<file path="src/rtl/mem_port_pkg.sv">
`default_nettype none
// ============================================================================
// Module      : mem_port_pkg
// Description : Shared types and constants for the multi-cycle memory port
//               controller (state encoding, reset instruction, error causes).
// Revision    : 1.0 - initial release
// ============================================================================
package mem_port_pkg;

    typedef enum logic [1:0] {
        ST_IDLE   = 2'd0,
        ST_REQ    = 2'd1,
        ST_WAIT_R = 2'd2,
        ST_DONE   = 2'd3
    } mem_port_state_t;

    // Reset value of the instruction register: addi x0, x0, 0
    localparam logic [31:0] NOP_INSN = 32'h0000_0013;

    // Error cause codes, for debug visibility of why err pulsed
    localparam logic [1:0] ERR_NONE     = 2'd0;
    localparam logic [1:0] ERR_MISALIGN = 2'd1;
    localparam logic [1:0] ERR_CONFLICT = 2'd2;
    localparam logic [1:0] ERR_TIMEOUT  = 2'd3;

endpackage
`default_nettype wire

</file>
<file path="src/rtl/mem_port_timer.sv">
`default_nettype none
// ============================================================================
// Module      : mem_port_timer
// Description : Clear/enable/expire counter bounding the time a bus access
//               may spend waiting on grant and read data.
//   clk      in  clock
//   reset    in  asynchronous active-high reset
//   clr_i    in  synchronous clear (has priority over enable)
//   en_i     in  count enable
//   expire_o out high in the enabled cycle in which the count reaches TIMEOUT
// Revision    : 1.0 - initial release
// ============================================================================
module mem_port_timer #(
    parameter int TIMEOUT = 64
) (
    input  logic clk,
    input  logic reset,
    input  logic clr_i,
    input  logic en_i,
    output logic expire_o
);

    localparam int CNT_W = $clog2(TIMEOUT + 1);

    logic [CNT_W-1:0] cnt_q;

    always_ff @(posedge clk or posedge reset) begin
        if (reset) begin
            cnt_q <= '0;
        end else if (clr_i) begin
            cnt_q <= '0;
        end else if (en_i) begin
            cnt_q <= cnt_q + CNT_W'(1);
        end
    end

    // The count held during an enabled cycle is the number of earlier waiting
    // cycles, so this cycle is the TIMEOUT-th one when it equals TIMEOUT-1.
    assign expire_o = en_i && (cnt_q == CNT_W'(TIMEOUT - 1));

endmodule
`default_nettype wire

</file>
<file path="src/rtl/mem_port_ctrl.sv">
`default_nettype none
// ============================================================================
// Module      : mem_port_ctrl
// Description : Multi-cycle memory port controller. Turns the control unit's
//               MemRead/MemWrite/IorD/IRWrite strobes into a request/grant/
//               read-valid bus handshake, captures fetched words into IR or
//               MDR, and stalls the control FSM until the access completes.
//   clk, reset                     clock, asynchronous active-high reset
//   mem_read, mem_write            access strobes from the control unit
//   iord                           address select: 0 = pc, 1 = alu_out
//   ir_write                       read target: 1 = IR, 0 = MDR
//   pc, alu_out, store_data        address sources and store data
//   stall                          holds the control FSM while high
//   ir, mdr                        instruction / memory data registers
//   err                            one-cycle error pulse
//   bus_req/we/addr/wdata          bus request side
//   bus_gnt/rvalid/rdata           bus response side
// Revision    : 1.0 - initial release
// ============================================================================
module mem_port_ctrl
    import mem_port_pkg::*;
#(
    parameter int ADDR_W  = 32,
    parameter int DATA_W  = 32,
    parameter int TIMEOUT = 64
) (
    input  logic              clk,
    input  logic              reset,
    input  logic              mem_read,
    input  logic              mem_write,
    input  logic              iord,
    input  logic              ir_write,
    input  logic [ADDR_W-1:0] pc,
    input  logic [ADDR_W-1:0] alu_out,
    input  logic [DATA_W-1:0] store_data,
    output logic              stall,
    output logic [DATA_W-1:0] ir,
    output logic [DATA_W-1:0] mdr,
    output logic              err,
    output logic              bus_req,
    output logic              bus_we,
    output logic [ADDR_W-1:0] bus_addr,
    output logic [DATA_W-1:0] bus_wdata,
    input  logic              bus_gnt,
    input  logic              bus_rvalid,
    input  logic [DATA_W-1:0] bus_rdata
);

    localparam logic [ADDR_W-1:0] ALIGN_MASK = ADDR_W'(DATA_W / 8 - 1);

    mem_port_state_t   state_q, state_d;
    logic [ADDR_W-1:0] addr_q, addr_d;
    logic              we_q, we_d;
    logic [DATA_W-1:0] wdata_q, wdata_d;
    logic              tgt_ir_q, tgt_ir_d;
    logic [DATA_W-1:0] ir_q, ir_d;
    logic [DATA_W-1:0] mdr_q, mdr_d;
    logic              err_q, err_d;

    logic [ADDR_W-1:0] w_addr;
    logic              w_access;
    logic              w_conflict;
    logic              w_misalign;
    logic              w_legal;
    logic              w_waiting;
    logic              w_expire;

    assign w_addr     = iord ? alu_out : pc;
    assign w_access   = mem_read ^ mem_write;
    assign w_conflict = mem_read & mem_write;
    assign w_misalign = (w_addr & ALIGN_MASK) != '0;
    assign w_legal    = w_access & ~w_misalign;
    assign w_waiting  = (state_q == ST_REQ) || (state_q == ST_WAIT_R);

    mem_port_timer #(
        .TIMEOUT (TIMEOUT)
    ) u_timer (
        .clk      (clk),
        .reset    (reset),
        .clr_i    (state_q == ST_IDLE),
        .en_i     (w_waiting),
        .expire_o (w_expire)
    );

    always_comb begin
        state_d  = state_q;
        addr_d   = addr_q;
        we_d     = we_q;
        wdata_d  = wdata_q;
        tgt_ir_d = tgt_ir_q;
        ir_d     = ir_q;
        mdr_d    = mdr_q;
        err_d    = 1'b0;

        case (state_q)
            ST_IDLE: begin
                if (w_legal) begin
                    addr_d   = w_addr;
                    we_d     = mem_write;
                    wdata_d  = store_data;
                    tgt_ir_d = ir_write;
                    state_d  = ST_REQ;
                end else if (w_conflict || w_access) begin
                    // Rejected access (conflict or misaligned): no bus activity
                    err_d = 1'b1;
                end
            end
            ST_REQ: begin
                // Completing in the expiring cycle wins over the abort
                if (bus_gnt && (we_q || bus_rvalid)) begin
                    if (!we_q) begin
                        if (tgt_ir_q) ir_d  = bus_rdata;
                        else          mdr_d = bus_rdata;
                    end
                    state_d = ST_DONE;
                end else if (w_expire) begin
                    err_d   = 1'b1;
                    state_d = ST_DONE;
                end else if (bus_gnt) begin
                    state_d = ST_WAIT_R;
                end
            end
            ST_WAIT_R: begin
                if (bus_rvalid) begin
                    if (tgt_ir_q) ir_d  = bus_rdata;
                    else          mdr_d = bus_rdata;
                    state_d = ST_DONE;
                end else if (w_expire) begin
                    err_d   = 1'b1;
                    state_d = ST_DONE;
                end
            end
            ST_DONE: begin
                // One free cycle so the control FSM advances; strobes ignored
                state_d = ST_IDLE;
            end
            default: begin
                state_d = ST_IDLE;
            end
        endcase
    end

    always_ff @(posedge clk or posedge reset) begin
        if (reset) begin
            state_q  <= ST_IDLE;
            addr_q   <= '0;
            we_q     <= 1'b0;
            wdata_q  <= '0;
            tgt_ir_q <= 1'b0;
            ir_q     <= DATA_W'(NOP_INSN);
            mdr_q    <= '0;
            err_q    <= 1'b0;
        end else begin
            state_q  <= state_d;
            addr_q   <= addr_d;
            we_q     <= we_d;
            wdata_q  <= wdata_d;
            tgt_ir_q <= tgt_ir_d;
            ir_q     <= ir_d;
            mdr_q    <= mdr_d;
            err_q    <= err_d;
        end
    end

    // Combinational so the control FSM is frozen in the very cycle it asks
    assign stall     = ((state_q == ST_IDLE) && w_legal) || w_waiting;
    assign bus_req   = (state_q == ST_REQ);
    assign bus_we    = we_q;
    assign bus_addr  = addr_q;
    assign bus_wdata = wdata_q;
    assign ir        = ir_q;
    assign mdr       = mdr_q;
    assign err       = err_q;

endmodule
`default_nettype wire

</file>
<file path="config.mk">
export PLATFORM = ihp-sg13g2
export DESIGN_NAME = mem_port_ctrl
export DESIGN_NICKNAME = d
export VERILOG_FILES = /design/src/rtl/mem_port_pkg.sv /design/src/rtl/mem_port_timer.sv /design/src/rtl/mem_port_ctrl.sv
export SDC_FILE = /design/constraint.sdc
export NUM_CORES = 1
export LEC_CHECK = 0
export BUFFER_PORTS_ARGS = -buffer_cell sg13g2_buf_2
export CORE_UTILIZATION = 40
export CTS_CLUSTER_SIZE = 6
export DETAILED_ROUTE_END_ITERATION = 12
export HOLD_SLACK_MARGIN = 0.05
export PLACE_DENSITY = 0.79
export SYNTH_ARGS = -nofsm -noshare
export SYNTH_HDL_FRONTEND = slang
export SYNTH_HIERARCHICAL = 1
export SYNTH_SLANG_ARGS = --single-unit
</file>
<file path="constraint.sdc">
create_clock -name clk -period 8 [get_ports clk]
set_input_delay 0.4 -clock clk [delete_from_list [all_inputs] [get_ports clk]]
set_output_delay 0.4 -clock clk [all_outputs]
set_load 0.03 [all_outputs]
</file>
==> run_results.csv, run 1 <==
group,metric,value,unit
place,port_buffers,267,
clocking,insertion_delay,0.38,ns
run_status,violations,"fanout limit",
sta,setup_viol,0,
die,dieArea,0.04019,mm²
flow_run,cap_violations,0,
clocking,clock_path_buffers,3,
place,place_area,0.01318,mm²
global_routing,grt.total_usage,7.966,%
die,std_cell_rows,43,
global_routing,grt_max_degree,17,
drt,first_pass_iters,4,
cells_and_area,antenna_cells,0,
clocking,cts_buffers,49,
synthesis,synth_top_area_cell,"dfrbpq_1",
drt,postRouteAntennaNets,0,
pwr,power_density,222.0,mW/mm²
clocking,hold_buffers,0,
pwr,power.leakage,887.3,nW
sta,drv_slew,0,
cells_and_area,multi_input_area,0.003496,mm²
synthesis,ys_types,30,
die,taps,0,
run_status,outcome,"finished with violations",
synthesis,synth.avg_cell_area,28.01,µm²
pwr,combPwrFrac,27.7,%
drt,wirelength_metal2,12140,µm
synthesis,synthCells,391,
place,gp_congestion,0.6357,
place,hpwl,19330,µm
synthesis,ys_seq_area_share,62.61,%
cells_and_area,final_cells,744,
pwr,switching_power,0.0008877,W
die,die_w,200.5,µm
sta,hold_viol,0,
synthesis,yosysWarnings,4,
cells_and_area,layout_common_cells,"267 x buf_2, 160 x mux2_1, 140 x dfrbpq_1",
clocking,cts.root.buffer_cell,"buf_8",
worst_setup_path,worstPathArrival,2.15,ns
worst_setup_path,crit_fanout,8,
die,core_area,0.02684,mm²
pwr,finalPower,0.003273,W
pwr,internal_power,0.002385,W
drt,route.metal3.wl,11990,µm
drt,vias,4211,
clocking,cts.repair.resized,0,
cells_and_area,fill_cells,1364,
synthesis,syn_area,0.01095,mm²
sta,drv_fanout,1,
clocking,clk_pin_slew,0.03,ns
place,dp_cells,683,
sta,clock_skew,0.02643,ns
cells_and_area,seq_area,0.006858,mm²
global_routing,grt_pass1_vias,4842,
synthesis,ys_top_cells_by_area,"dfrbpq_1 63%, mux2_1 27%, buf_16 2.5%",
sta,max_freq,0.5226,GHz
drt,wl_metal4,242,µm
pwr,swShare,27.12,%
cells_and_area,fin_area,0.01475,mm²
sta,layout_min_cycle_time,1.914,ns
drt,drc_errors,0,
cells_and_area,syn_to_final_growth,34.62,%
hold_path,min_path_type,"input pin to flop",
pwr,ir_drop,1.993,mV
sta,worstMarginPinSlew,0.3802,ns
drt,viasPerCell,5.660,
drt,dr.first_iter.drc_count,147,
cells_and_area,nets,870,
cells_and_area,utilization,54.94,%
worst_setup_path,endpoint_kind,"flop",
synthesis,synth_seq_cells,140,
cells_and_area,layout_commonest_cell,"buf_2",
die,dieHeight,200.5,µm
global_routing,antenna_found_initial,0,
global_routing,grt_pass1_wl,35580,µm
sta,rsz0062_at_grt,"no",
clocking,cts_setup_buffers,0,
drt,wl,24370,µm
worst_setup_path,crit_path_start_kind,"flop",
drt,avgRoutedWirePerCell,32.76,µm
cells_and_area,layout-drive-gt1-share,43.68,%
sta,tns,0,ns
die,io_pins,268,
sta,maxSlewHeadroom,84.84,%
die,initial_core_util,40.81,%
pwr,pwr-share-clk,26.0,%
synthesis,synth_top_area_share,62.61,%
global_routing,overflow,0,
clocking,cts_max_level,5,
clocking,cts_tree,"built",
pwr,seqPwrFrac,46.3,%
clocking,cts_sinks,140,
worst_setup_path,setup.worst_path.class,"flop to flop",
worst_setup_path,critPathRequiredTime,8.24,ns
synthesis,synth_fp_nets,527,
sta,period_share,23.92,%
## flip-flops by register name, summed over array words and instances (netlist names)
signal         count
bus_addr          32
bus_wdata         32
ir                32
mdr               32
u_timer/cnt_q      7
state_q            2
bus_we             1
err                1
tgt_ir_q           1
## synthesized netlist by cell type
master and n:
dfrbpq_1 140, o21ai_1 4, nand4_1 2, nand2b_1 3, xor2_1 3, nand2_2 1
inv_1 10, buf_16 6, nor3_2 1, nand2_1 4, inv_4 1, nor2b_1 5
buf_4 3, and3_1 1, a221oi_1 1, xnor2_1 2, nand3_1 6, nand2b_2 1
buf_1 4, buf_8 8, a21oi_2 2, a21o_2 1, and2_1 4, mux2_1 160
and4_2 1, nor2_1 11, a22oi_1 1, nor2_2 1, a21oi_1 3, a21o_1 1
## final cells by class
type	count	share of cell area [%]
clock buffer	49	10.20
clock inverter	12	0.4430
inverter	11	0.4430
multi-input combinational	219	23.71
sequential	140	46.51
timing repair buffer	313	18.69
## through the flow
stage	hold slack, ns	setup slack (ns)
2_1_floorplan	0.2989	5.120
3_5_place_dp	0.2694	5.866
4_1_cts	0.1895	6.082
3_3_place_gp	0.2678	5.942
5_1_grt	0.1364	5.866
6_report	0.2159	6.086
## logic make-up (layout without fill, tap and decap cells)
family / after synthesis / after routing / synth area share (%)
and+or+nand+nor: 41 / 41 / 3.429
muxes: 160 / 160 / 26.50
buffers and inverters: 32 / 385 / 5.466
DFF: 140 / 140 / 62.61
AOI/OAI and AO/OA: 13 / 13 / 1.325
xor gates and xnor gates: 5 / 5 / 0.6626
## power by group through the flow
stage / clock network, W / registers [W] / logic (W)
3_5_place_dp: 0 / 0.00152 / 0.000915
6_report: 0.000851 / 0.00152 / 0.000906
5_1_grt: 0.000899 / 0.00154 / 0.000953
4_1_cts: 0.000861 / 0.00152 / 0.000915
3_3_place_gp: 0 / 0.00151 / 0.000902
2_1_floorplan: 0 / 0.00178 / 0.000318
## worst max-delay path, stage by stage (launching register included)
cell,delay (ns)
dfrbpq_1,0.23
nor2_2,0.17
nand3_1,0.37
buf_1,0.23
buf_1,0.19
buf_1,0.21
buf_1,0.19
mux2_1,0.16
## per-layer routing
| metal | vias up | global-route usage [%] | part of all wire, % |
|---|---|---|---|
| Metal3 | 51 | 13.99 | 49 |
| Metal4 | 0 | 0 | 0.99 |
| Metal1 | 2184 | - | - |
| Metal5 | - | 0 | 0 |
| Metal2 | 1976 | 18.24 | 50 |
## final timing paths
path	from	endpoint	slack [ns]	cells after the start
worst max-delay path	state_q[0]$_DFFE_PP0P_	bus_addr[5]$_DFFE_PP0P_	6.09	7
worst min-delay path	mem_read	bus_we$_DFFE_PP0P_	0.22	2
worst max register to register	state_q[0]$_DFFE_PP0P_	bus_addr[5]$_DFFE_PP0P_	6.09	7
worst min register to register	bus_addr[1]$_DFFE_PP0P_	bus_addr[1]$_DFFE_PP0P_	0.28	1
max in group asynchronous	reset	bus_wdata[7]$_DFFE_PP0P_	6.72	6
min in group asynchronous	reset	bus_addr[15]$_DFFE_PP0P_	0.35	2
No activity file was read; power rests on OpenSTA's default activity.
==> run 2, diff against run 1 <==
--- a/config.mk
+++ b/config.mk
@@ -5,12 +5,13 @@
 export SDC_FILE = /design/constraint.sdc
 export NUM_CORES = 1
 export LEC_CHECK = 0
+export ABC_AREA = 1
 export BUFFER_PORTS_ARGS = -buffer_cell sg13g2_buf_2
 export CORE_UTILIZATION = 40
 export CTS_CLUSTER_SIZE = 6
 export DETAILED_ROUTE_END_ITERATION = 12
 export HOLD_SLACK_MARGIN = 0.05
-export PLACE_DENSITY = 0.79
+export PLACE_DENSITY = 0.81
 export SYNTH_ARGS = -nofsm -noshare
 export SYNTH_HDL_FRONTEND = slang
 export SYNTH_HIERARCHICAL = 1
==> constraint.sdc (replaced) <==
create_clock -name clk -period 1.7 [get_ports clk]
set_input_delay 0.085 -clock clk [delete_from_list [all_inputs] [get_ports clk]]
set_output_delay 0.085 -clock clk [all_outputs]
set_load 0.03 [all_outputs]
==> run 2 against run 1 <==
The run still ends with fanout limit unresolved. Clock-buffer cell count is the same. Largest power group unchanged. Critical endpoint is now stall. Utilization grew 7.9 points. Combinational power grew to 5.6 times the previous value. First-iteration DRC count grew to 3.5 times the previous value. Via count grew 65%. Critical path depth shrank 1. Non-clock buffer count grew 185. Synthesized cell count grew 78%. Synthesized area grew 6.9%. Highest routed layer is now Metal5. Sequential share of layout area shrank 8.0 points. Global-route usage grew 2.8 points.
==> run_results.csv, run 2 <==
group,metric,value,unit
run_status,outcome,"finished with violations",
run_status,violations,"fanout limit",
synthesis,synth_fp_nets,833,
die,std_cell_rows,44,
worst_setup_path,critPathRequiredTime,1.62,ns
global_routing,busiest_layer,"Metal2",
cells_and_area,antenna_cells,0,
place,gp_congestion,0.6171,
clocking,cts_max_level,5,
pwr,combPwrFrac,31.4,%
hold_path,hold_path_end,"state_q[0]$_DFFE_PP0P_",
clocking,cts_sinks,140,
sta,worstMarginPinSlew,0.3045,ns
cells_and_area,layout_commonest_cell,"buf_2",
synthesis,synth_flop_cell,"dfrbpq_1",
worst_setup_path,crit_path_start_kind,"flop",
sta,rsz0062_at_grt,"no",
sta,whs,0.07389,ns
die,dieArea,0.04249,mm²
cells_and_area,fin_area,0.01781,mm²
synthesis,synth_commonest_cells,"211 x nand2_1, 140 x dfrbpq_1, 97 x o21ai_1",
global_routing,grt.total_usage,10.79,%
clocking,clock_path_buffers,3,
pwr,pwr-share-clk,24.9,%
drt,viasPerCell,5.777,
pwr,seqPwrFrac,43.7,%
place,port_buffers,267,
worst_setup_path,timing.rr.start,"state_q[0]$_DFFE_PP0P_",
synthesis,yosysWarnings,4,
worst_setup_path,crit_fanout,8,
global_routing,grt_pass1_vias,7079,
sta,hold_viol,0,
die,taps,0,
drt,first_pass_iters,5,
sta,tns,0,ns
cells_and_area,layout_common_cells,"269 x buf_2, 211 x nand2_1, 140 x dfrbpq_1",
worst_setup_path,worstPathArrival,1.42,ns
synthesis,synth_top_area_share,58.55,%
cells_and_area,syn_to_final_growth,52.06,%
synthesis,ys_seq_area_share,58.55,%
sta,period_share,88.36,%
worst_setup_path,r2r_slack,0.27,ns
synthesis,synth_seq_cells,140,
global_routing,grt_use_metal2,26.33,%
synthesis,synth_comb_area_leader,"simple AND/OR/NAND/NOR gates",
pwr,ir_drop,12.43,mV
synthesis,synth_most_common_cell,"nand2_1",
clocking,cts_tree,"built",
worst_setup_path,reg2reg_depth,8,
drt,wl_metal4,2074,µm
pwr,internal_power,0.01105,W
drt,postRouteAntennaNets,0,
pwr,power_density,905.6,mW/mm²
die,core_area,0.02834,mm²
synthesis,syn_area,0.01171,mm²
global_routing,grtUsagemetal4,0.6696,%
clocking,cts_buffers,49,
pwr,swShare,31.48,%
place,hpwl,22330,µm
worst_setup_path,r2r_end,"mdr[1]$_DFFE_PP0P_",
synthesis,synth.avg_cell_area,16.81,µm²
pwr,power.leakage,851.4,nW
die,die_w,206.1,µm
die,io_pins,268,
sta,setup_viol,0,
sta,max_freq,0.6657,GHz
synthesis,synth_top_area_cell,"dfrbpq_1",
hold_path,holdPathStages,6,
synthesis,synthMuxAreaShare,0,%
cells_and_area,layout-drive-gt1-share,27.57,%
drt,avgRoutedWirePerCell,28.92,µm
clocking,cts_setup_buffers,0,
worst_setup_path,setup.worst_path.class,"flop to output pin",
synthesis,synth-xor-area-share,0.1239,%
global_routing,grt_max_degree,17,
drt,wirelength_metal2,16960,µm
global_routing,antenna_found_initial,0,
sta,drv_fanout,1,
cells_and_area,fill_cells,1240,
flow_run,cap_violations,0,
synthesis,synth_compound_area_share,7.869,%
clocking,clk_pin_slew,0.03,ns
sta,clock_skew,0.01098,ns
synthesis,synthCells,697,
synthesis,ys_types,22,
hold_path,min_path_type,"input pin to flop",
place,place_area,0.01417,mm²
sta,maxSlewHeadroom,87.86,%
pwr,switching_power,0.005078,W
clocking,insertion_delay,0.37,ns
sta,layout_min_cycle_time,1.502,ns
drt,route.metal3.wl,15760,µm
drt,dr.first_iter.drc_count,514,
synthesis,synthSimpleGateAreaFrac,24.29,%
global_routing,grt_pass1_wl,52180,µm
clocking,cts.root.buffer_cell,"buf_8",
drt,vias,6955,
drt,wl,34820,µm
die,initial_core_util,41.33,%
synthesis,ys_top_cells_by_area,"dfrbpq_1 59%, nand2_1 13%, o21ai_1 7.5%",
hold_path,hold_path.startpoint,"bus_gnt",
worst_setup_path,endpoint_kind,"output pin",
global_routing,overflow,0,
global_routing,use_metal3,17.17,%
die,dieHeight,206.1,µm
sta,drv_slew,0,
cells_and_area,nets,1330,
drt,drc_errors,0,
==> run 2: cell count changes after synthesis, moves of 28 or more <==
cell      delta
nand2_1    +207
o21ai_1     +93
mux2_1     -160
nand4_1     +62
nand2b_1    +28
inv_1       +49
==> run 2: how the worst max path moves through the flow <==
stage | from | to | depth (start not counted)
after CTS | state_q[1]$_DFFE_PP0P_ | stall | 6
after floorplan | reset | bus_addr[0]$_DFFE_PP0P_ | 1
final | state_q[1]$_DFFE_PP0P_ | stall | 6
after global routing | state_q[1]$_DFFE_PP0P_ | stall | 6
after global placement | state_q[0]$_DFFE_PP0P_ | mdr[3]$_DFFE_PP0P_ | 8
after detailed placement | state_q[0]$_DFFE_PP0P_ | mdr[2]$_DFFE_PP0P_ | 8
==> run 2: worst max-delay path, stage by stage, from the launching register on <==
cell and delay (ns):
dfrbpq_1 0.22, nor2_1 0.22, nand3_1 0.17, buf_4 0.13, buf_1 0.14, nand2_1 0.06
buf_2 0.12
==> run 2: through the flow <==
stage	util [%]	setup WS, ns	std cells	total power, W
CTS	62.85	0.1628	1204	0.01600
floorplan	-	0.2447	697	0.01024
detailed placement	49.99	0.3053	1016	0.01175
global placement	49.99	0.3917	1016	0.01163
global route	62.85	0.06768	1204	0.01680
finish	62.85	0.1979	1204	0.01613
==> run 2: power groups by stage <==
stage	Combinational [W]	Sequential [W]	Clock [W]
3_5_place_dp	0.00471	0.00704	0
6_report	0.00506	0.00705	0.00402
5_1_grt	0.00544	0.00716	0.00421
2_1_floorplan	0.00210	0.00814	0
4_1_cts	0.00493	0.00703	0.00404
3_3_place_gp	0.00460	0.00702	0
==> run 2: final cells by class <==
class | instances | area [µm²] | area share (%)
timing repair buffer | 498 | 5269 | 29.58
clock inverter | 12 | 65.32 | 0.3667
multi-input combinational | 445 | 3781 | 21.23
sequential | 140 | 6858 | 38.50
inverter | 60 | 333.9 | 1.874
clock buffer | 49 | 1504 | 8.445
==> run 2: cell families after synthesis <==
| group | count (synthesis) |
|---|---|
| flip-flops | 140 |
| XOR/XNOR | 1 |
| AND/OR/NAND/NOR | 343 |
| buffers and inverters | 112 |
| AO/OA/AOI/OAI | 101 |
==> run 2: repair_timing <==
action                                 CTS  global route
gates resized for setup                  0             0
hold buffers                           127             0
endpoints found under the hold margin  129             0
==> run 2: metal layers <==
metal / share of wire [%] / vias up
Metal2: 49 / 3237
Metal3: 45 / 319
Metal5: 0.052 / -
Metal4: 6.0 / 4
Metal1: - / 3395
==> run 3, diff against run 2 <==
==> constraint.sdc (replaced) <==
create_clock -name clk -period 1.7 [get_ports clk]
set_input_delay 0.255 -clock clk [delete_from_list [all_inputs] [get_ports clk]]
set_output_delay 0.255 -clock clk [all_outputs]
set_load 0.03 [all_outputs]
==> run 3 against run 2 <==
The flow still finishes with violations (fanout limit). Register-to-register slack worse by 0.02 ns. Global-route usage down 2.0 points. Worst setup slack better by 0.032 ns. Fmax up 2.2%. Wire length down 12%. Sequential cell count unchanged. Clock skew up 0.0059 ns. Via count down 11%. First-iteration DRC count down 48%. Largest cell class unchanged. Sequential power about the same. Critical endpoint unchanged.
==> run_results.csv, run 3 (synthesis gave the netlist of run 2 again) <==
group,metric,value,unit
run_status,outcome,"finished with violations",
run_status,violations,"fanout limit",
sta,worstMarginPinSlew,0.3732,ns
cells_and_area,layout_common_cells,"278 x buf_2, 211 x nand2_1, 140 x dfrbpq_1",
sta,setup_viol,0,
worst_setup_path,endpoint_kind,"output pin",
pwr,ir_drop,20.83,mV
clocking,cts_tree,"built",
drt,dr.first_iter.drc_count,266,
clocking,insertion_delay,0.37,ns
hold_path,hold_path_end,"bus_wdata[3]$_DFFE_PP0P_",
place,gp_congestion,0.6111,
sta,drv_slew,0,
place,port_buffers,267,
worst_setup_path,path_buf_inv,4,
global_routing,overflow,0,
sta,period_share,86.50,%
hold_path,holdPathStages,3,
cells_and_area,fin_area,0.01663,mm²
die,die_w,206.1,µm
flow_run,cap_violations,0,
worst_setup_path,r2r_end,"ir[28]$_DFFE_PP0P_",
drt,wirelength_metal2,15250,µm
clocking,cts_sinks,140,
pwr,power.leakage,868.5,nW
worst_setup_path,worstPathArrival,1.22,ns
global_routing,grt_max_degree,17,
worst_setup_path,timing.rr.start,"state_q[1]$_DFFE_PP0P_",
sta,tns,0,ns
drt,wl_metal4,823,µm
drt,route.metal3.wl,14390,µm
global_routing,grt_pass1_wl,42470,µm
clocking,cts_buffers,49,
die,dieHeight,206.1,µm
pwr,power_density,954.3,mW/mm²
die,initial_core_util,41.33,%
worst_setup_path,crit_fanout,5,
worst_setup_path,crit_slowest_cell,"dlygate4sd3_1",
drt,avgRoutedWirePerCell,26.89,µm
clocking,clock_path_buffers,3,
pwr,finalPower,0.01587,W
global_routing,grt_pass1_vias,6224,
worst_setup_path,cp_cell_sequence,"dlygate4sd3_1 > buf_2 > xor2_1 > nand3_1 > buf_1 > nand2_1 > buf_2",
drt,drc_errors,0,
drt,postRouteAntennaNets,0,
clocking,cts.root.buffer_cell,"buf_8",
sta,max_freq,0.6801,GHz
worst_setup_path,critPathRequiredTime,1.44,ns
worst_setup_path,crit_top_cell,"buf_2",
drt,viasPerCell,5.435,
place,hpwl,22740,µm
hold_path,min_path_type,"input pin to flop",
sta,clock_skew,0.01684,ns
die,core_area,0.02834,mm²
worst_setup_path,reg2reg_depth,9,
cells_and_area,layout_commonest_cell,"buf_2",
cells_and_area,syn_to_final_growth,41.98,%
cells_and_area,layout-drive-gt1-share,30.07,%
clocking,clk_pin_slew,0.02,ns
cells_and_area,antenna_cells,0,
sta,hold_viol,0,
die,std_cell_rows,44,
worst_setup_path,r2r_slack,0.25,ns
place,place_area,0.01423,mm²
clocking,cts.repair.resized,0,
global_routing,grt.total_usage,8.813,%
sta,layout_min_cycle_time,1.470,ns
global_routing,antenna_found_initial,0,
drt,vias,6163,
worst_setup_path,max_stage_delay,0.35,ns
drt,routed.top_layer,"Metal5",
die,io_pins,268,
worst_setup_path,setup.worst_path.class,"input pin to output pin",
die,taps,0,
hold_path,hold_path.startpoint,"store_data[3]",
die,dieArea,0.04249,mm²
sta,maxSlewHeadroom,85.12,%
drt,wl,30490,µm
sta,drv_fanout,1,
worst_setup_path,crit_path_start_kind,"input pin",
sta,rsz0062_at_grt,"no",
worst_setup_path,cp_top_family,"buffers and inverters",
clocking,cts_max_level,5,
cells_and_area,nets,1260,
drt,first_pass_iters,4,
run 3: cell count changes in the layout (fill, tap and decap cells not counted):
cell	delta
dlygate4sd3_1	-76
buf_2	+9
buf_1	-3
run 3: area by class of cell:
| class | instances | area [µm²] |
|---|---|---|
| Clock buffer | 49 | 1504 |
| Clock inverter | 12 | 65.32 |
| Fill cell | 1474 | 11710 |
| Inverter | 60 | 333.9 |
| Multi-Input combinational cell | 445 | 3781 |
| Sequential cell | 140 | 6858 |
| Timing Repair Buffer | 428 | 4088 |
run 3: worst max-delay path by stage:
stage | start | to | slack, ns | cells past startpoint
after floorplan | reset | bus_addr[0]$_DFFE_PP0P_ | 0.07 | 1
after global placement | bus_gnt | ir[28]$_DFFE_PP0P_ | 0.31 | 9
after detailed placement | bus_rvalid | ir[30]$_DFFE_PP0P_ | 0.28 | 9
after CTS | state_q[1]$_DFFE_PP0P_ | ir[28]$_DFFE_PP0P_ | 0.27 | 9
after global routing | state_q[0]$_DFFE_PP0P_ | ir[28]$_DFFE_PP0P_ | 0.08 | 8
final | mem_write | stall | 0.23 | 7
run 3: timing repair:
item | in CTS | in global routing
hold buffers | 21 | 30
setup buffers | 0 | 0
endpoints found under the hold margin | 21 | 44
run 3: report_power, final:
| group | internal (W) | switching, W |
|---|---|---|
| clock network | 0.00281 | 0.00118 |
| registers | 0.00649 | 0.000567 |
| logic | 0.00167 | 0.00316 |
run 3: layer usage:
metal | track usage, % | vias up
Metal4 | 0.06277 | 6
Metal3 | 15.69 | 146
Metal2 | 19.84 | 2750
Metal5 | 0 | -
Metal1 | - | 3261
run 3: metrics by stage:
step / cells / utilization (%) / hold WS, ns / setup slack, ns
after floorplan: 697 / - / 0.2647 / 0.07472
after global placement: 1022 / 50.20 / 0.2654 / 0.3123
after detailed placement: 1022 / 50.20 / 0.2693 / 0.2790
after CTS: 1104 / 56.95 / 0.05132 / 0.2748
after global routing: 1134 / 58.68 / 0.05563 / 0.07993
final: 1134 / 58.68 / 0.07355 / 0.2296
run 3: tightest hold or removal path: cells and delay by family:
kind                   cells  cell delay (ns)
buffers and inverters      2             0.09
AOI/OAI and AO/OA          1             0.06
